## config.mk

```make
export PLATFORM = ihp-sg13g2
export DESIGN_NAME = mem_block_arbiter
export DESIGN_NICKNAME = d
export VERILOG_FILES = /design/src/rtl/mem_block_arbiter.sv
export SDC_FILE = /design/constraint.sdc
export NUM_CORES = 1
export LEC_CHECK = 0
export BUFFER_PORTS_ARGS = -buffer_cell sg13g2_buf_1
export CORE_ASPECT_RATIO = 0.8
export CORE_MARGIN = 20
export CORE_UTILIZATION = 40
export CTS_CLUSTER_SIZE = 6
export DETAILED_ROUTE_END_ITERATION = 8
export PLACE_DENSITY = 0.68
export SETUP_SLACK_MARGIN = 0.02
export SLEW_MARGIN = 25
export SYNTH_ARGS = -nofsm -noshare
export SYNTH_HDL_FRONTEND = slang
export SYNTH_SLANG_ARGS = --single-unit
```

## constraint.sdc

```tcl
create_clock -name clk -period 1.1 [get_ports clk]
set_input_delay 0.055 -clock clk [delete_from_list [all_inputs] [get_ports clk]]
set_output_delay 0.055 -clock clk [all_outputs]
set_load 0.01 [all_outputs]
```

## src/rtl/mem_block_arbiter.sv

```systemverilog
// mem_block_arbiter
// Fixed-latency sequencer that shares one block-wide memory port between the
// instruction-cache refill path (read only) and the data-cache path (read or
// write). Arbitration is round-robin on ties and happens only while idle.
// Each transfer holds its strobe for a fixed number of cycles. Completion is
// reported with a one-cycle done pulse in the first idle cycle afterwards.

module mem_block_arbiter #(
   parameter int WORD_SIZE     = 16,
   parameter int BLOCK_SIZE    = 64,
   parameter int READ_LATENCY  = 4,
   parameter int WRITE_LATENCY = 1
) (
   input  logic                  clk,
   input  logic                  reset_n,
   // instruction-cache refill port
   input  logic                  i_req,
   input  logic [WORD_SIZE-1:0]  i_address,
   output logic                  i_done,
   output logic [BLOCK_SIZE-1:0] i_rdata,
   // data-cache refill / writeback port
   input  logic                  d_req,
   input  logic                  d_we,
   input  logic [WORD_SIZE-1:0]  d_address,
   input  logic [BLOCK_SIZE-1:0] d_wdata,
   output logic                  d_done,
   output logic [BLOCK_SIZE-1:0] d_rdata,
   // unified block memory port
   output logic                  m_readM,
   output logic                  m_writeM,
   output logic [WORD_SIZE-1:0]  m_address,
   output logic [BLOCK_SIZE-1:0] m_wdata,
   input  logic [BLOCK_SIZE-1:0] m_rdata,
   // status
   output logic                  busy
);

   // The counter only ever holds latency-1, so clog2 of the larger latency
   // is enough. Keep at least one bit so both latencies can be 1.
   localparam int MAX_LATENCY = (READ_LATENCY > WRITE_LATENCY) ? READ_LATENCY : WRITE_LATENCY;
   localparam int CNT_W       = (MAX_LATENCY > 1) ? $clog2(MAX_LATENCY) : 1;

   localparam logic [CNT_W-1:0]     READ_LOAD  = CNT_W'(READ_LATENCY - 1);
   localparam logic [CNT_W-1:0]     WRITE_LOAD = CNT_W'(WRITE_LATENCY - 1);
   // Clears the word-within-block bits, which gives the block-aligned address.
   localparam logic [WORD_SIZE-1:0] ALIGN_MASK = {{(WORD_SIZE-2){1'b1}}, 2'b00};

   typedef enum logic [1:0] {
      IDLE    = 2'd0,
      I_READ  = 2'd1,
      D_READ  = 2'd2,
      D_WRITE = 2'd3
   } state_t;

   state_t                state;
   state_t                next_state;
   logic [CNT_W-1:0]      count;
   logic                  last_grant_d;   // 0: I was granted last, 1: D was
   logic [WORD_SIZE-1:0]  addr_q;
   logic [BLOCK_SIZE-1:0] wdata_q;

   logic                  i_pending;
   logic                  d_pending;
   logic                  grant_i;
   logic                  grant_d;
   logic                  xfer_last;

   // A requester whose done is high this cycle is still dropping its req.
   // Ignore it so the finished transfer is not granted a second time.
   assign i_pending = i_req & ~i_done;
   assign d_pending = d_req & ~d_done;

   // State register
   // NOTE: sequential state is updated with non-blocking assignments so every
   // register samples the values from before the edge, whatever the order of
   // the always_ff blocks.
   always_ff @(posedge clk or negedge reset_n) begin
      if (!reset_n) begin
         state <= IDLE;
      end else begin
         state <= next_state;
      end
   end

   // Arbitration, next-state logic and memory-port drive
   always_comb begin
      // NOTE: every output of this block is given a default first. No path can
      // then leave a signal unassigned, so no latch is inferred.
      next_state = state;
      grant_i    = 1'b0;
      grant_d    = 1'b0;
      xfer_last  = 1'b0;
      busy       = 1'b0;
      m_readM    = 1'b0;
      m_writeM   = 1'b0;
      m_address  = '0;
      m_wdata    = '0;

      case (state)
         IDLE: begin
            // D wins a tie unless D was the last one served.
            if (d_pending && (!i_pending || !last_grant_d)) begin
               grant_d    = 1'b1;
               next_state = d_we ? D_WRITE : D_READ;
            end else if (i_pending) begin
               grant_i    = 1'b1;
               next_state = I_READ;
            end
         end

         I_READ, D_READ: begin
            busy      = 1'b1;
            m_readM   = 1'b1;
            m_address = addr_q;
            xfer_last = (count == '0);
            if (xfer_last) begin
               next_state = IDLE;
            end
         end

         D_WRITE: begin
            busy      = 1'b1;
            m_writeM  = 1'b1;
            m_address = addr_q;
            m_wdata   = wdata_q;
            xfer_last = (count == '0);
            if (xfer_last) begin
               next_state = IDLE;
            end
         end

         default: begin
            next_state = IDLE;
         end
      endcase
   end

   // Grant-time capture: aligned address, write block, countdown, last grant
   always_ff @(posedge clk or negedge reset_n) begin
      if (!reset_n) begin
         count        <= '0;
         addr_q       <= '0;
         wdata_q      <= '0;
         last_grant_d <= 1'b0;
      end else if (grant_i) begin
         addr_q       <= i_address & ALIGN_MASK;
         count        <= READ_LOAD;
         last_grant_d <= 1'b0;
      end else if (grant_d) begin
         addr_q       <= d_address & ALIGN_MASK;
         count        <= d_we ? WRITE_LOAD : READ_LOAD;
         last_grant_d <= 1'b1;
         if (d_we) begin
            wdata_q <= d_wdata;
         end
      end else if (busy && !xfer_last) begin
         // Stops at zero; a zero count always ends the transfer.
         count <= count - 1'b1;
      end
   end

   // Completion: one-cycle done pulses and read-data capture on the final beat
   always_ff @(posedge clk or negedge reset_n) begin
      if (!reset_n) begin
         i_done  <= 1'b0;
         d_done  <= 1'b0;
         i_rdata <= '0;
         d_rdata <= '0;
      end else begin
         i_done <= xfer_last && (state == I_READ);
         d_done <= xfer_last && ((state == D_READ) || (state == D_WRITE));
         if (xfer_last && (state == I_READ)) begin
            i_rdata <= m_rdata;
         end
         if (xfer_last && (state == D_READ)) begin
            d_rdata <= m_rdata;
         end
      end
   end

endmodule

```

==> run summary, run 1 <==
CLOCKING
----------------------------------------------------------------------------------------------------
TritonCTS clock tree ..................................................................         done
Source-to-sink clock delay at the later pin of the worst-skew pair ....................      0.30 ns
Number of H-tree levels ...............................................................            3
CTS Root Cell ......................................................................... sg13g2_buf_8
Clock-pin slew reported for the worst setup and hold paths after clock tree synthesis .      0.02 ns
TritonCTS sink count ..................................................................          213
Largest buffer count on any clock path ................................................            3
Number of buffers added by the clock tree synthesis step ..............................           45

TIMING
----------------------------------------------------------------------------------------------------
Highest Clock Rate ....................................................................      882 MHz
Unrepaired setup endpoints after global routing .......................................          yes
Final period demand of the worst path .................................................      1.13 ns
Setup tns final .......................................................................    -0.516 ns
Final worst hold slack ................................................................    0.0626 ns
Final count of hold timing violations .................................................            0
Period utilisation layout .............................................................         103%
Worst slew margin relative to its limit ...............................................        89.5%
Worst clock skew ......................................................................   0.00834 ns
Max-slew violation total from the final report ........................................            0
Final Setup Violations ................................................................           45
Final Worst Setup Slack ...............................................................   -0.0344 ns
Max-fanout violation count ............................................................            0
Slew at the pin closest to its max-slew limit .........................................     0.263 ns

FLOORPLANNING
----------------------------------------------------------------------------------------------------
Effective utilization at floorplan ....................................................        41.3%
Die Area ..............................................................................    57900 um2
Tapcells inserted .....................................................................            0
Die Y .................................................................................       219 um
Core region area ......................................................................    38900 um2
Number of placement rows ..............................................................           46
I/O pin total .........................................................................          378
Die outline width .....................................................................       264 um

PWR
----------------------------------------------------------------------------------------------------
Leakage ...............................................................................      1140 nW
Pwr Density ...........................................................................  1420 nW/um2
IR Drop Worst-Case VDD ................................................................      23.0 mV

ROUTE
----------------------------------------------------------------------------------------------------
DR vias/cell ..........................................................................         5.60
DRC violation count after routing .....................................................            0
1st-iter DRT viols ....................................................................          301
Antenna-violating nets left ...........................................................            0
DRT Pass-1 Iters ......................................................................            4
Avg WL per Cell .......................................................................      33.9 um
Overall via count from detail_route ...................................................         7252
Total wire length after detailed routing ..............................................     43900 um

WORST HOLD PATH
----------------------------------------------------------------------------------------------------
Min-delay worst type ..................................................................    in -> reg
Cell count of the worst hold path .....................................................            4

GLOBAL ROUTING
----------------------------------------------------------------------------------------------------
Antenna violations before repair ......................................................            0
Pin count of the biggest net entering global routing ..................................            9
Via count of the first global-routing pass ............................................         7771
Total track usage .....................................................................        9.57%
First-pass GRT wire length ............................................................     62700 um
Overflow left after global routing ....................................................            0

FLOW RUN
----------------------------------------------------------------------------------------------------
Max-cap viol count ....................................................................            0

PLACEMENT
----------------------------------------------------------------------------------------------------
Routability congestion estimate from global placement .................................        0.588
Placement Setup Slack .................................................................   -0.0527 ns
Number of port buffers ................................................................          371
Placed cell count .....................................................................         1062
Detail Placement HPWL .................................................................     30600 um

LAYOUT
----------------------------------------------------------------------------------------------------
Fraction of layout instances using a drive strength above 1 ...........................        17.6%
Count of inserted antenna diode cells .................................................            0
Count of filler cells inserted in the layout ..........................................         1630
Register cell area after layout .......................................................    10400 um2
Post-synthesis to final-layout area growth ............................................        58.1%
Fin nets ..............................................................................         1458
Post-route non-filler standard cell count .............................................         1296
Area taken by multi-input logic gates .................................................     4990 um2

SYNTH
----------------------------------------------------------------------------------------------------
Number of warnings reported in the yosys synthesis log ................................            1
Sequential-to-total area share from yosys stat ........................................        64.9%
Ys flop type .......................................................................... sg13g2_dfrbpq_1
Dominant cell type by area after synthesis ............................................ sg13g2_dfrbpq_1
Number of unique standard cell types used by synthesis ................................           25
Cell count after synthesis ............................................................          616
Portion of synthesized cell area occupied by the leading cell type ....................        64.9%
Summed instance area of the synthesized netlist .......................................    16100 um2
Most common library cells after synthesis ............................................. sg13g2_dfrbpq_1, sg13g2_mux2_1, sg13g2_and2_1
Mean area per synthesized cell ........................................................     26.1 um2
Number of register bits inferred by synthesis .........................................          213
Dominant cell by count in the synthesized netlist ..................................... sg13g2_dfrbpq_1
Ranking of synthesized cells by area .................................................. sg13g2_dfrbpq_1, sg13g2_mux2_1, sg13g2_and2_1

WORST SETUP PATH
----------------------------------------------------------------------------------------------------
Worst reg2reg path depth ..............................................................            8
Max Fanout on Critical Path ...........................................................            8
Data arrival, critical path ...........................................................      1.08 ns
Critical setup path kind ..............................................................   reg -> out
Crit. End Element .....................................................................  output port
Startpoint type of the worst setup path ...............................................     register
Data required time of the worst path ..................................................      1.04 ns

OUTCOME
----------------------------------------------------------------------------------------------------
Outcome ............................................................................... complete, but fails checks
Failing checks ........................................................................ negative setup slack

[what timing repair did]
item	4_1_cts	5_1_grt
hold buffers	157	0
setup buffers	10	18
pin swaps	6	20
hold endpoints to repair	207	0
endpoints found under the setup margin	95	174
resized for setup	65	87
[critical path: stages (launching register included)]
cell and delay [ns]:
sg13g2_dfrbpq_2 0.19, sg13g2_and2_2 0.13, sg13g2_buf_8 0.10, sg13g2_buf_16 0.08, sg13g2_buf_1 0.09, sg13g2_and2_1 0.11, sg13g2_buf_2 0.09
[cells in the final DEF, fill, tap and decap left out]
cell type             Yosys  layout
sg13g2_buf_1             14     357
sg13g2_dfrbpq_1         213     211
sg13g2_mux2_1           192     192
sg13g2_dlygate4sd3_1      0     157
sg13g2_buf_2             10      93
sg13g2_and2_1            80      72
sg13g2_buf_16             6      61
sg13g2_buf_8              2      44
sg13g2_nand3_1           29      29
sg13g2_nand2_1           29      24
sg13g2_buf_4             10       9
sg13g2_and2_2             0       8
sg13g2_o21ai_1            7       7
sg13g2_nand2b_1           6       5
sg13g2_nand2_2            0       5
sg13g2_nand3b_1           3       3
sg13g2_inv_1              3       3
sg13g2_nor2_2             2       2
sg13g2_tielo              1       2
sg13g2_dfrbpq_2           0       2
sg13g2_inv_8              0       1
sg13g2_nor2_1             1       1
sg13g2_xor2_1             1       1
sg13g2_nor2b_2            1       1
sg13g2_nand4_1            1       1
sg13g2_nor2b_1            1       1
sg13g2_nor3_1             1       1
sg13g2_nand2b_2           0       1
sg13g2_and3_2             0       1
sg13g2_a22oi_1            1       1
[through the flow]
step / utilization, % / power [mW] / cell area (um2)
3_3_place_gp: 50.7 / 25.7 / 19700
3_5_place_dp: 50.7 / 25.8 / 19700
2_1_floorplan: - / 21.9 / 16100
5_1_grt: 65.3 / 37.5 / 25400
4_1_cts: 63.5 / 35.1 / 24700
6_report: 65.3 / 36.0 / 25400
[layout make-up]
type	instances	share of cell area, %
clock buffers	50	8.07
inverters	4	0.136
multi-input cells	356	19.6
flip-flops and latches	213	41.1
tie cells	2	0.0571
repair buffers	671	31.0
[flip-flops by register name, indices dropped and copies added (netlist names)]
register      count
last_grant_d      1
d_done            1
i_done            1
i_rdata          64
state             2
addr_q           14
d_rdata          64
count             2
wdata_q          64
[final timing paths]
check	from	end	slack [ns]
worst max-delay path	state[0]	m_wdata[5]	-0.03
worst max register to register	state[1]	wdata_q[19]	-0.03
worst min-delay path	i_req	last_grant_d	0.06
worst min register to register	addr_q[7]	addr_q[7]	0.30
min in group asynchronous	reset_n	d_rdata[4]	0.19
max in group asynchronous	reset_n	i_rdata[54]	0.48
[power breakdown]
group          switching, mW  total, mW  internal, mW
combinational           4.23       10.3          6.07
sequential              1.37       17.2          15.9
clock                   2.57       8.49          5.92
[logic make-up after synthesis]
family | share of synthesized area (%)
XOR/XNOR | 0.0903
AND/OR/NAND/NOR | 8.56
buffers and inverters | 4.26
flip-flops | 64.9
AO/OA/AOI/OAI | 0.463
other | 0.0452
multiplexers | 21.7
[layer usage]
| metal | global-route usage, % | wire, um | up-vias |
|---|---|---|---|
| Metal1 | - | - | 3659 |
| Metal3 | 13.5 | 17000 | 154 |
| Metal5 | 0 | 0 | - |
| Metal4 | 0.568 | 1530 | 0 |
| Metal2 | 25.5 | 25300 | 3439 |
Power figures use the tool's default switching activity.
==> run 2, diff against run 1 <==
--- a/config.mk
+++ b/config.mk
@@ -5,13 +5,13 @@
 export SDC_FILE = /design/constraint.sdc
 export NUM_CORES = 1
 export LEC_CHECK = 0
-export BUFFER_PORTS_ARGS = -buffer_cell sg13g2_buf_1
 export CORE_ASPECT_RATIO = 0.8
 export CORE_MARGIN = 20
-export CORE_UTILIZATION = 40
+export CORE_UTILIZATION = 61
 export CTS_CLUSTER_SIZE = 6
 export DETAILED_ROUTE_END_ITERATION = 8
-export PLACE_DENSITY = 0.68
+export DONT_BUFFER_PORTS = 1
+export PLACE_DENSITY = 0.82
 export SETUP_SLACK_MARGIN = 0.02
 export SLEW_MARGIN = 25
 export SYNTH_ARGS = -nofsm -noshare
==> run 2 against run 1 <==
The run ends with negative hold slack, max-fanout violations, negative setup slack unresolved. Clock skew up 0.0062 ns. Die area down 29%. Cell area down 13%. Final cell count down 32%. Sequential cell count unchanged. Wire length up 12%. Combinational power down 23%. Hold slack worse by 0.15 ns. Power down 1.8%. Clock-buffer cell count unchanged. Non-clock buffer count down 418. Setup slack worse by 0.041 ns.
==> run summary, run 2 (same netlist as run 1, synthesis figures left out) <==
OUTCOME
----------------------------------------------------------------------------------------------------
Failing checks ........................................................................ negative hold slack, max-fanout violations, negative setup slack
Outcome ............................................................................... complete, but fails checks

WORST SETUP PATH
----------------------------------------------------------------------------------------------------
Data required time of the worst path ..................................................      1.26 ns
Reg-to-reg slack, setup ...............................................................     -0.07 ns
Worst r2r dst .........................................................................  d_rdata[16]
Data arrival, critical path ...........................................................      1.34 ns
Critical setup path kind ..............................................................   reg -> reg
Max Fanout on Critical Path ...........................................................            4
Crit. End Element .....................................................................     register
Reg2reg start .........................................................................     state[1]
Worst reg2reg path depth ..............................................................            7
Startpoint type of the worst setup path ...............................................     register

FLOORPLANNING
----------------------------------------------------------------------------------------------------
Core region area ......................................................................    25300 um2
I/O pin total .........................................................................          378
Die outline width .....................................................................       221 um
Tapcells inserted .....................................................................            0
Die Y .................................................................................       185 um
Effective utilization at floorplan ....................................................        63.5%
Die Area ..............................................................................    41000 um2
Number of placement rows ..............................................................           37

CLOCKING
----------------------------------------------------------------------------------------------------
Source-to-sink clock delay at the later pin of the worst-skew pair ....................      0.30 ns
Clock-pin slew reported for the worst setup and hold paths after clock tree synthesis .      0.02 ns
Largest buffer count on any clock path ................................................            3
Number of buffers added by the clock tree synthesis step ..............................           45
CTS Root Cell ......................................................................... sg13g2_buf_8
TritonCTS sink count ..................................................................          213
Number of H-tree levels ...............................................................            3
TritonCTS clock tree ..................................................................         done

PWR
----------------------------------------------------------------------------------------------------
Net switching power ...................................................................      8.86 mW
Pwr Density ...........................................................................  1600 nW/um2
Switching share of power ..............................................................        25.0%
Sequential share of power .............................................................        52.9%
Proportion of power drawn by combinational gates ......................................        22.3%
IR Drop Worst-Case VDD ................................................................      71.3 mV
Proportion of power drawn by the clock network ........................................        24.7%
Power after layout ....................................................................      35.4 mW
Leakage ...............................................................................       509 nW
Internal power summed over all cells ..................................................      26.5 mW

ROUTE
----------------------------------------------------------------------------------------------------
Avg WL per Cell .......................................................................      56.0 um
DRT Pass-1 Iters ......................................................................            5
Overall via count from detail_route ...................................................         6668
Total wire length after detailed routing ..............................................     49200 um
1st-iter DRT viols ....................................................................          607
DR vias/cell ..........................................................................         7.59
DRC violation count after routing .....................................................            0
Antenna-violating nets left ...........................................................            0

LAYOUT
----------------------------------------------------------------------------------------------------
Post-synthesis to final-layout area growth ............................................        37.8%
Post-route non-filler standard cell count .............................................          878
Most common cell after layout, fill and taps aside .................................... sg13g2_dfrbpq_1
Largest registers ..................................................................... d_rdata: 64 flops, i_rdata: 64 flops, wdata_q: 64 flops
Fin nets ..............................................................................         1040
Count of inserted antenna diode cells .................................................            0
Fraction of layout instances using a drive strength above 1 ...........................        21.3%
Final instance area ...................................................................    22100 um2
Count of filler cells inserted in the layout ..........................................          494
Commonest non-fill, non-tap cells in the layout ....................................... sg13g2_dfrbpq_1, sg13g2_mux2_1, sg13g2_dlygate4sd3_1
Share of the core filled with cells in the final layout ...............................        87.5%

TIMING
----------------------------------------------------------------------------------------------------
Period utilisation layout .............................................................         107%
Final period demand of the worst path .................................................      1.17 ns
Final Setup Violations ................................................................           32
Highest Clock Rate ....................................................................      851 MHz
Unrepaired setup endpoints after global routing .......................................          yes
Setup tns final .......................................................................    -0.525 ns
Worst clock skew ......................................................................    0.0146 ns
Final worst hold slack ................................................................   -0.0909 ns
Max-slew violation total from the final report ........................................            0
Max-fanout violation count ............................................................            1
Worst slew margin relative to its limit ...............................................        87.7%
Slew at the pin closest to its max-slew limit .........................................     0.309 ns
Final count of hold timing violations .................................................           77
Final Worst Setup Slack ...............................................................   -0.0750 ns

PLACEMENT
----------------------------------------------------------------------------------------------------
Area after DPL ........................................................................    16400 um2
Placed cell count .....................................................................          645
Number of port buffers ................................................................            0
Placement Setup Slack .................................................................  -0.00966 ns
Detail Placement HPWL .................................................................     27100 um
Routability congestion estimate from global placement .................................        0.637

GLOBAL ROUTING
----------------------------------------------------------------------------------------------------
Total track usage .....................................................................        13.5%
Via count of the first global-routing pass ............................................         6414
Antenna violations before repair ......................................................            0
First-pass GRT wire length ............................................................     60200 um
Overflow left after global routing ....................................................            0
Pin count of the biggest net entering global routing ..................................          214

FLOW RUN
----------------------------------------------------------------------------------------------------
Max-cap viol count ....................................................................            0

WORST HOLD PATH
----------------------------------------------------------------------------------------------------
Min-delay worst type ..................................................................  in -> async

[run 2: cell types whose count changed in the layout (fill, tap and decap cells not counted), moves of 2 or more]
| cell | change |
|---|---|
| sg13g2_buf_1 | -336 |
| sg13g2_buf_2 | -75 |
| sg13g2_buf_8 | -16 |
| sg13g2_nand2_1 | +4 |
| sg13g2_and2_2 | +43 |
| sg13g2_and2_1 | -43 |
| sg13g2_dlygate4sd3_1 | +2 |
| sg13g2_nand2_2 | -4 |
| sg13g2_buf_4 | +6 |
| sg13g2_dfrbpq_2 | +2 |
| sg13g2_dfrbpq_1 | -2 |
[run 2: worst max-delay path, stage by stage (launching register included)]
cell             delay, ns
sg13g2_dfrbpq_2       0.21
sg13g2_buf_2          0.09
sg13g2_and2_1         0.11
sg13g2_nand2b_1       0.13
sg13g2_buf_8          0.12
sg13g2_buf_2          0.10
sg13g2_buf_2          0.11
sg13g2_mux2_1         0.18
[run 2: how the worst max path moves through the flow]
stage | end | from | cells past startpoint
after global routing | d_rdata[16] | state[1] | 7
final | d_rdata[16] | state[1] | 7
after CTS | m_wdata[1] | state[1] | 5
after floorplan | wdata_q[0] | state[0] | 7
after global placement | d_rdata[59] | state[0] | 5
after detailed placement | d_rdata[27] | count[0] | 6
[run 2: layout make-up]
cell class | instances | area, um2 | area share, %
timing repair buffer | 253 | 4550 | 20.6
tie | 2 | 14.5 | 0.0655
sequential | 213 | 10400 | 47.2
inverter | 4 | 27.2 | 0.123
clock buffer | 50 | 2050 | 9.26
multi-input combinational | 356 | 5060 | 22.8
[run 2: power by group through the flow]
stage	sequential [mW]	clock, mW	combinational (mW)
2_1_floorplan	17.4	0	4.52
4_1_cts	18.4	8.46	6.34
3_5_place_dp	18.4	0	5.79
5_1_grt	19.0	8.97	8.31
3_3_place_gp	18.3	0	5.48
6_report	18.7	8.75	7.91
[run 2: what timing repair did]
action,in CTS,in global routing
endpoints found under the hold margin,221,26
endpoints found under the setup margin,108,218
hold buffers,141,18
setup buffers,7,17
pin swaps,9,12
resized for setup,38,99
[run 2: layer usage]
metal	up-vias	wire length [um]	track usage, %
Metal2	3484	26900	35.3
Metal3	371	19400	19.3
Metal4	6	2910	1.20
Metal1	2807	-	-
Metal5	-	14	0
==> run 3, diff against run 2 <==
--- a/config.mk
+++ b/config.mk
@@ -11,6 +11,7 @@
 export CTS_CLUSTER_SIZE = 6
 export DETAILED_ROUTE_END_ITERATION = 8
 export DONT_BUFFER_PORTS = 1
+export MAX_ROUTING_LAYER = Metal4
 export PLACE_DENSITY = 0.82
 export SETUP_SLACK_MARGIN = 0.02
 export SLEW_MARGIN = 25
==> run 3 against run 2 <==
Global-route usage increased by 5.2 points. Sequential share of layout area about the same. Cell area about the same. Hold slack got worse by 0.0082 ns. Non-clock buffer count unchanged. Clock-buffer cell count unchanged. Largest power group unchanged. The flow still finishes with violations (negative hold slack, max-fanout violations, negative setup slack). Wire length decreased by 0.50%.
==> run summary, run 3 (same netlist as run 1, synthesis figures left out) <==
FLOORPLANNING
----------------------------------------------------------------------------------------------------
Core region area ......................................................................    25300 um2
I/O pin total .........................................................................          378
Die Y .................................................................................       185 um
Die Area ..............................................................................    41000 um2
Number of placement rows ..............................................................           37
Effective utilization at floorplan ....................................................        63.5%
Die outline width .....................................................................       221 um
Tapcells inserted .....................................................................            0

TIMING
----------------------------------------------------------------------------------------------------
Final Worst Setup Slack ...............................................................  -0.00896 ns
Highest Clock Rate ....................................................................      902 MHz
Period utilisation layout .............................................................         101%
Final Setup Violations ................................................................            4
Final period demand of the worst path .................................................      1.11 ns
Worst slew margin relative to its limit ...............................................        83.1%
Setup tns final .......................................................................   -0.0193 ns
Final worst hold slack ................................................................   -0.0991 ns
Max-fanout violation count ............................................................            1
Final count of hold timing violations .................................................           60
Worst clock skew ......................................................................    0.0128 ns
Unrepaired setup endpoints after global routing .......................................          yes
Max-slew violation total from the final report ........................................            0
Slew at the pin closest to its max-slew limit .........................................     0.424 ns

PWR
----------------------------------------------------------------------------------------------------
Internal power summed over all cells ..................................................      26.5 mW
Pwr Density ...........................................................................  1590 nW/um2
Proportion of power drawn by the clock network ........................................        24.7%
Sequential share of power .............................................................        53.0%
Proportion of power drawn by combinational gates ......................................        22.3%
Leakage ...............................................................................       506 nW
IR Drop Worst-Case VDD ................................................................      14.3 mV
Net switching power ...................................................................      8.72 mW
Switching share of power ..............................................................        24.8%

LAYOUT
----------------------------------------------------------------------------------------------------
Post-synthesis to final-layout area growth ............................................        37.7%
Share of the core filled with cells in the final layout ...............................        87.4%
Commonest non-fill, non-tap cells in the layout ....................................... sg13g2_dfrbpq_1, sg13g2_mux2_1, sg13g2_dlygate4sd3_1
Count of filler cells inserted in the layout ..........................................          519
Count of inserted antenna diode cells .................................................            0
Fraction of layout instances using a drive strength above 1 ...........................        21.0%
Fin nets ..............................................................................         1040
Most common cell after layout, fill and taps aside .................................... sg13g2_dfrbpq_1
Largest registers ..................................................................... d_rdata: 64 flops, i_rdata: 64 flops, wdata_q: 64 flops

WORST SETUP PATH
----------------------------------------------------------------------------------------------------
Critical setup path kind ..............................................................   reg -> reg
Crit path cell chain .................................................................. nor2_2 > and2_1 > nand2b_1 > buf_8 > buf_8 > buf_8 > mux2_1
CP max stage delay ....................................................................      0.20 ns
Worst reg2reg path depth ..............................................................            7
Max Fanout on Critical Path ...........................................................            8
Data required time of the worst path ..................................................      1.26 ns
Standard cell with the maximum stage delay on the critical path ....................... sg13g2_dfrbpq_1
Critical Path Source ..................................................................     count[0]
Critical path depth in cells ..........................................................            7
Startpoint type of the worst setup path ...............................................     register
Sum of buffers and inverters on the critical path .....................................            3
Dominant cell type by count on the critical path ...................................... sg13g2_buf_8
Reg-to-reg slack, setup ...............................................................    -0.009 ns
Largest delay share family, worst path ................................................ simple AND/OR/NAND/NOR gates
Reg2reg start .........................................................................     count[0]
Data arrival, critical path ...........................................................      1.27 ns
Crit. End Element .....................................................................     register

FLOW RUN
----------------------------------------------------------------------------------------------------
Max-cap viol count ....................................................................            0

ROUTE
----------------------------------------------------------------------------------------------------
1st-iter DRT viols ....................................................................          653
DRT Pass-1 Iters ......................................................................            5
Antenna-violating nets left ...........................................................            0
Avg WL per Cell .......................................................................      55.7 um
DRC violation count after routing .....................................................            0
Total wire length after detailed routing ..............................................     48900 um
Overall via count from detail_route ...................................................         6616
DR vias/cell ..........................................................................         7.54

GLOBAL ROUTING
----------------------------------------------------------------------------------------------------
Antenna violations before repair ......................................................            0
Via count of the first global-routing pass ............................................         6432
Overflow left after global routing ....................................................            0
Pin count of the biggest net entering global routing ..................................          214
First-pass GRT wire length ............................................................     60400 um
Total track usage .....................................................................        18.7%

CLOCKING
----------------------------------------------------------------------------------------------------
Number of buffers added by the clock tree synthesis step ..............................           45
Number of H-tree levels ...............................................................            3
CTS Root Cell ......................................................................... sg13g2_buf_8
Clock-pin slew reported for the worst setup and hold paths after clock tree synthesis .      0.03 ns
Largest buffer count on any clock path ................................................            3
TritonCTS sink count ..................................................................          213
TritonCTS clock tree ..................................................................         done
Source-to-sink clock delay at the later pin of the worst-skew pair ....................      0.30 ns

PLACEMENT
----------------------------------------------------------------------------------------------------
Detail Placement HPWL .................................................................     27100 um
Routability congestion estimate from global placement .................................        0.803
Number of port buffers ................................................................            0

OUTCOME
----------------------------------------------------------------------------------------------------
Outcome ............................................................................... complete, but fails checks
Failing checks ........................................................................ negative hold slack, max-fanout violations, negative setup slack

WORST HOLD PATH
----------------------------------------------------------------------------------------------------
Min-delay worst type ..................................................................  in -> async

run 3: path summary, 6_finish.rpt:
path | end
worst max-delay path | d_rdata[15]
worst min-delay path | wdata_q[45]
worst max register to register | d_rdata[15]
worst min register to register | wdata_q[23]
max in group asynchronous | wdata_q[48]
min in group clk | count[0]
run 3: per-layer routing:
metal | wire [um] | part of all wire [%] | GRT usage [%] | up-vias
Metal1 | - | - | - | 2806
Metal3 | 19400 | 40 | 19.3 | 307
Metal4 | 2380 | 4.9 | 1.03 | 0
Metal2 | 27200 | 56 | 35.5 | 3503
Metal5 | 0 | 0 | - | -
run 3: area by class of cell:
class	instances	area, um2	share of cell area (%)
inverter	4	27.2	0.123
multi-input combinational	356	5060	22.8
clock buffer	50	2050	9.26
sequential	213	10400	47.2
timing repair buffer	253	4540	20.5
tie	2	14.5	0.0656
run 3: power groups by stage:
stage          Clock (mW)  Combinational, mW  Sequential [mW]
4_1_cts              8.46               6.34             18.4
2_1_floorplan           0               4.52             17.4
3_5_place_dp            0               5.79             18.4
3_3_place_gp            0               5.48             18.3
6_report             8.70               7.85             18.7
5_1_grt              8.95               8.24             19.0
run 3: metrics by stage:
stage	power, mW	area [um2]	hold WS (ns)	cells	setup slack [ns]
4_1_cts	33.2	20900	-0.113	843	0.0165
3_3_place_gp	23.8	16400	0.184	645	0.0412
5_1_grt	36.2	22100	0.00823	878	-0.0561
3_5_place_dp	24.2	16400	0.179	645	-0.00966
6_report	35.2	22100	-0.0991	878	-0.00896
2_1_floorplan	21.9	16100	0.152	617	0.0972
run 3: repair_timing:
item / 4_1_cts / 5_1_grt
setup buffers: 7 / 17
hold buffers: 141 / 18
endpoints found under the setup margin: 108 / 218
endpoints found under the hold margin: 221 / 26
resized for setup: 38 / 95
pin swaps: 9 / 11
gates cloned: 0 / 0
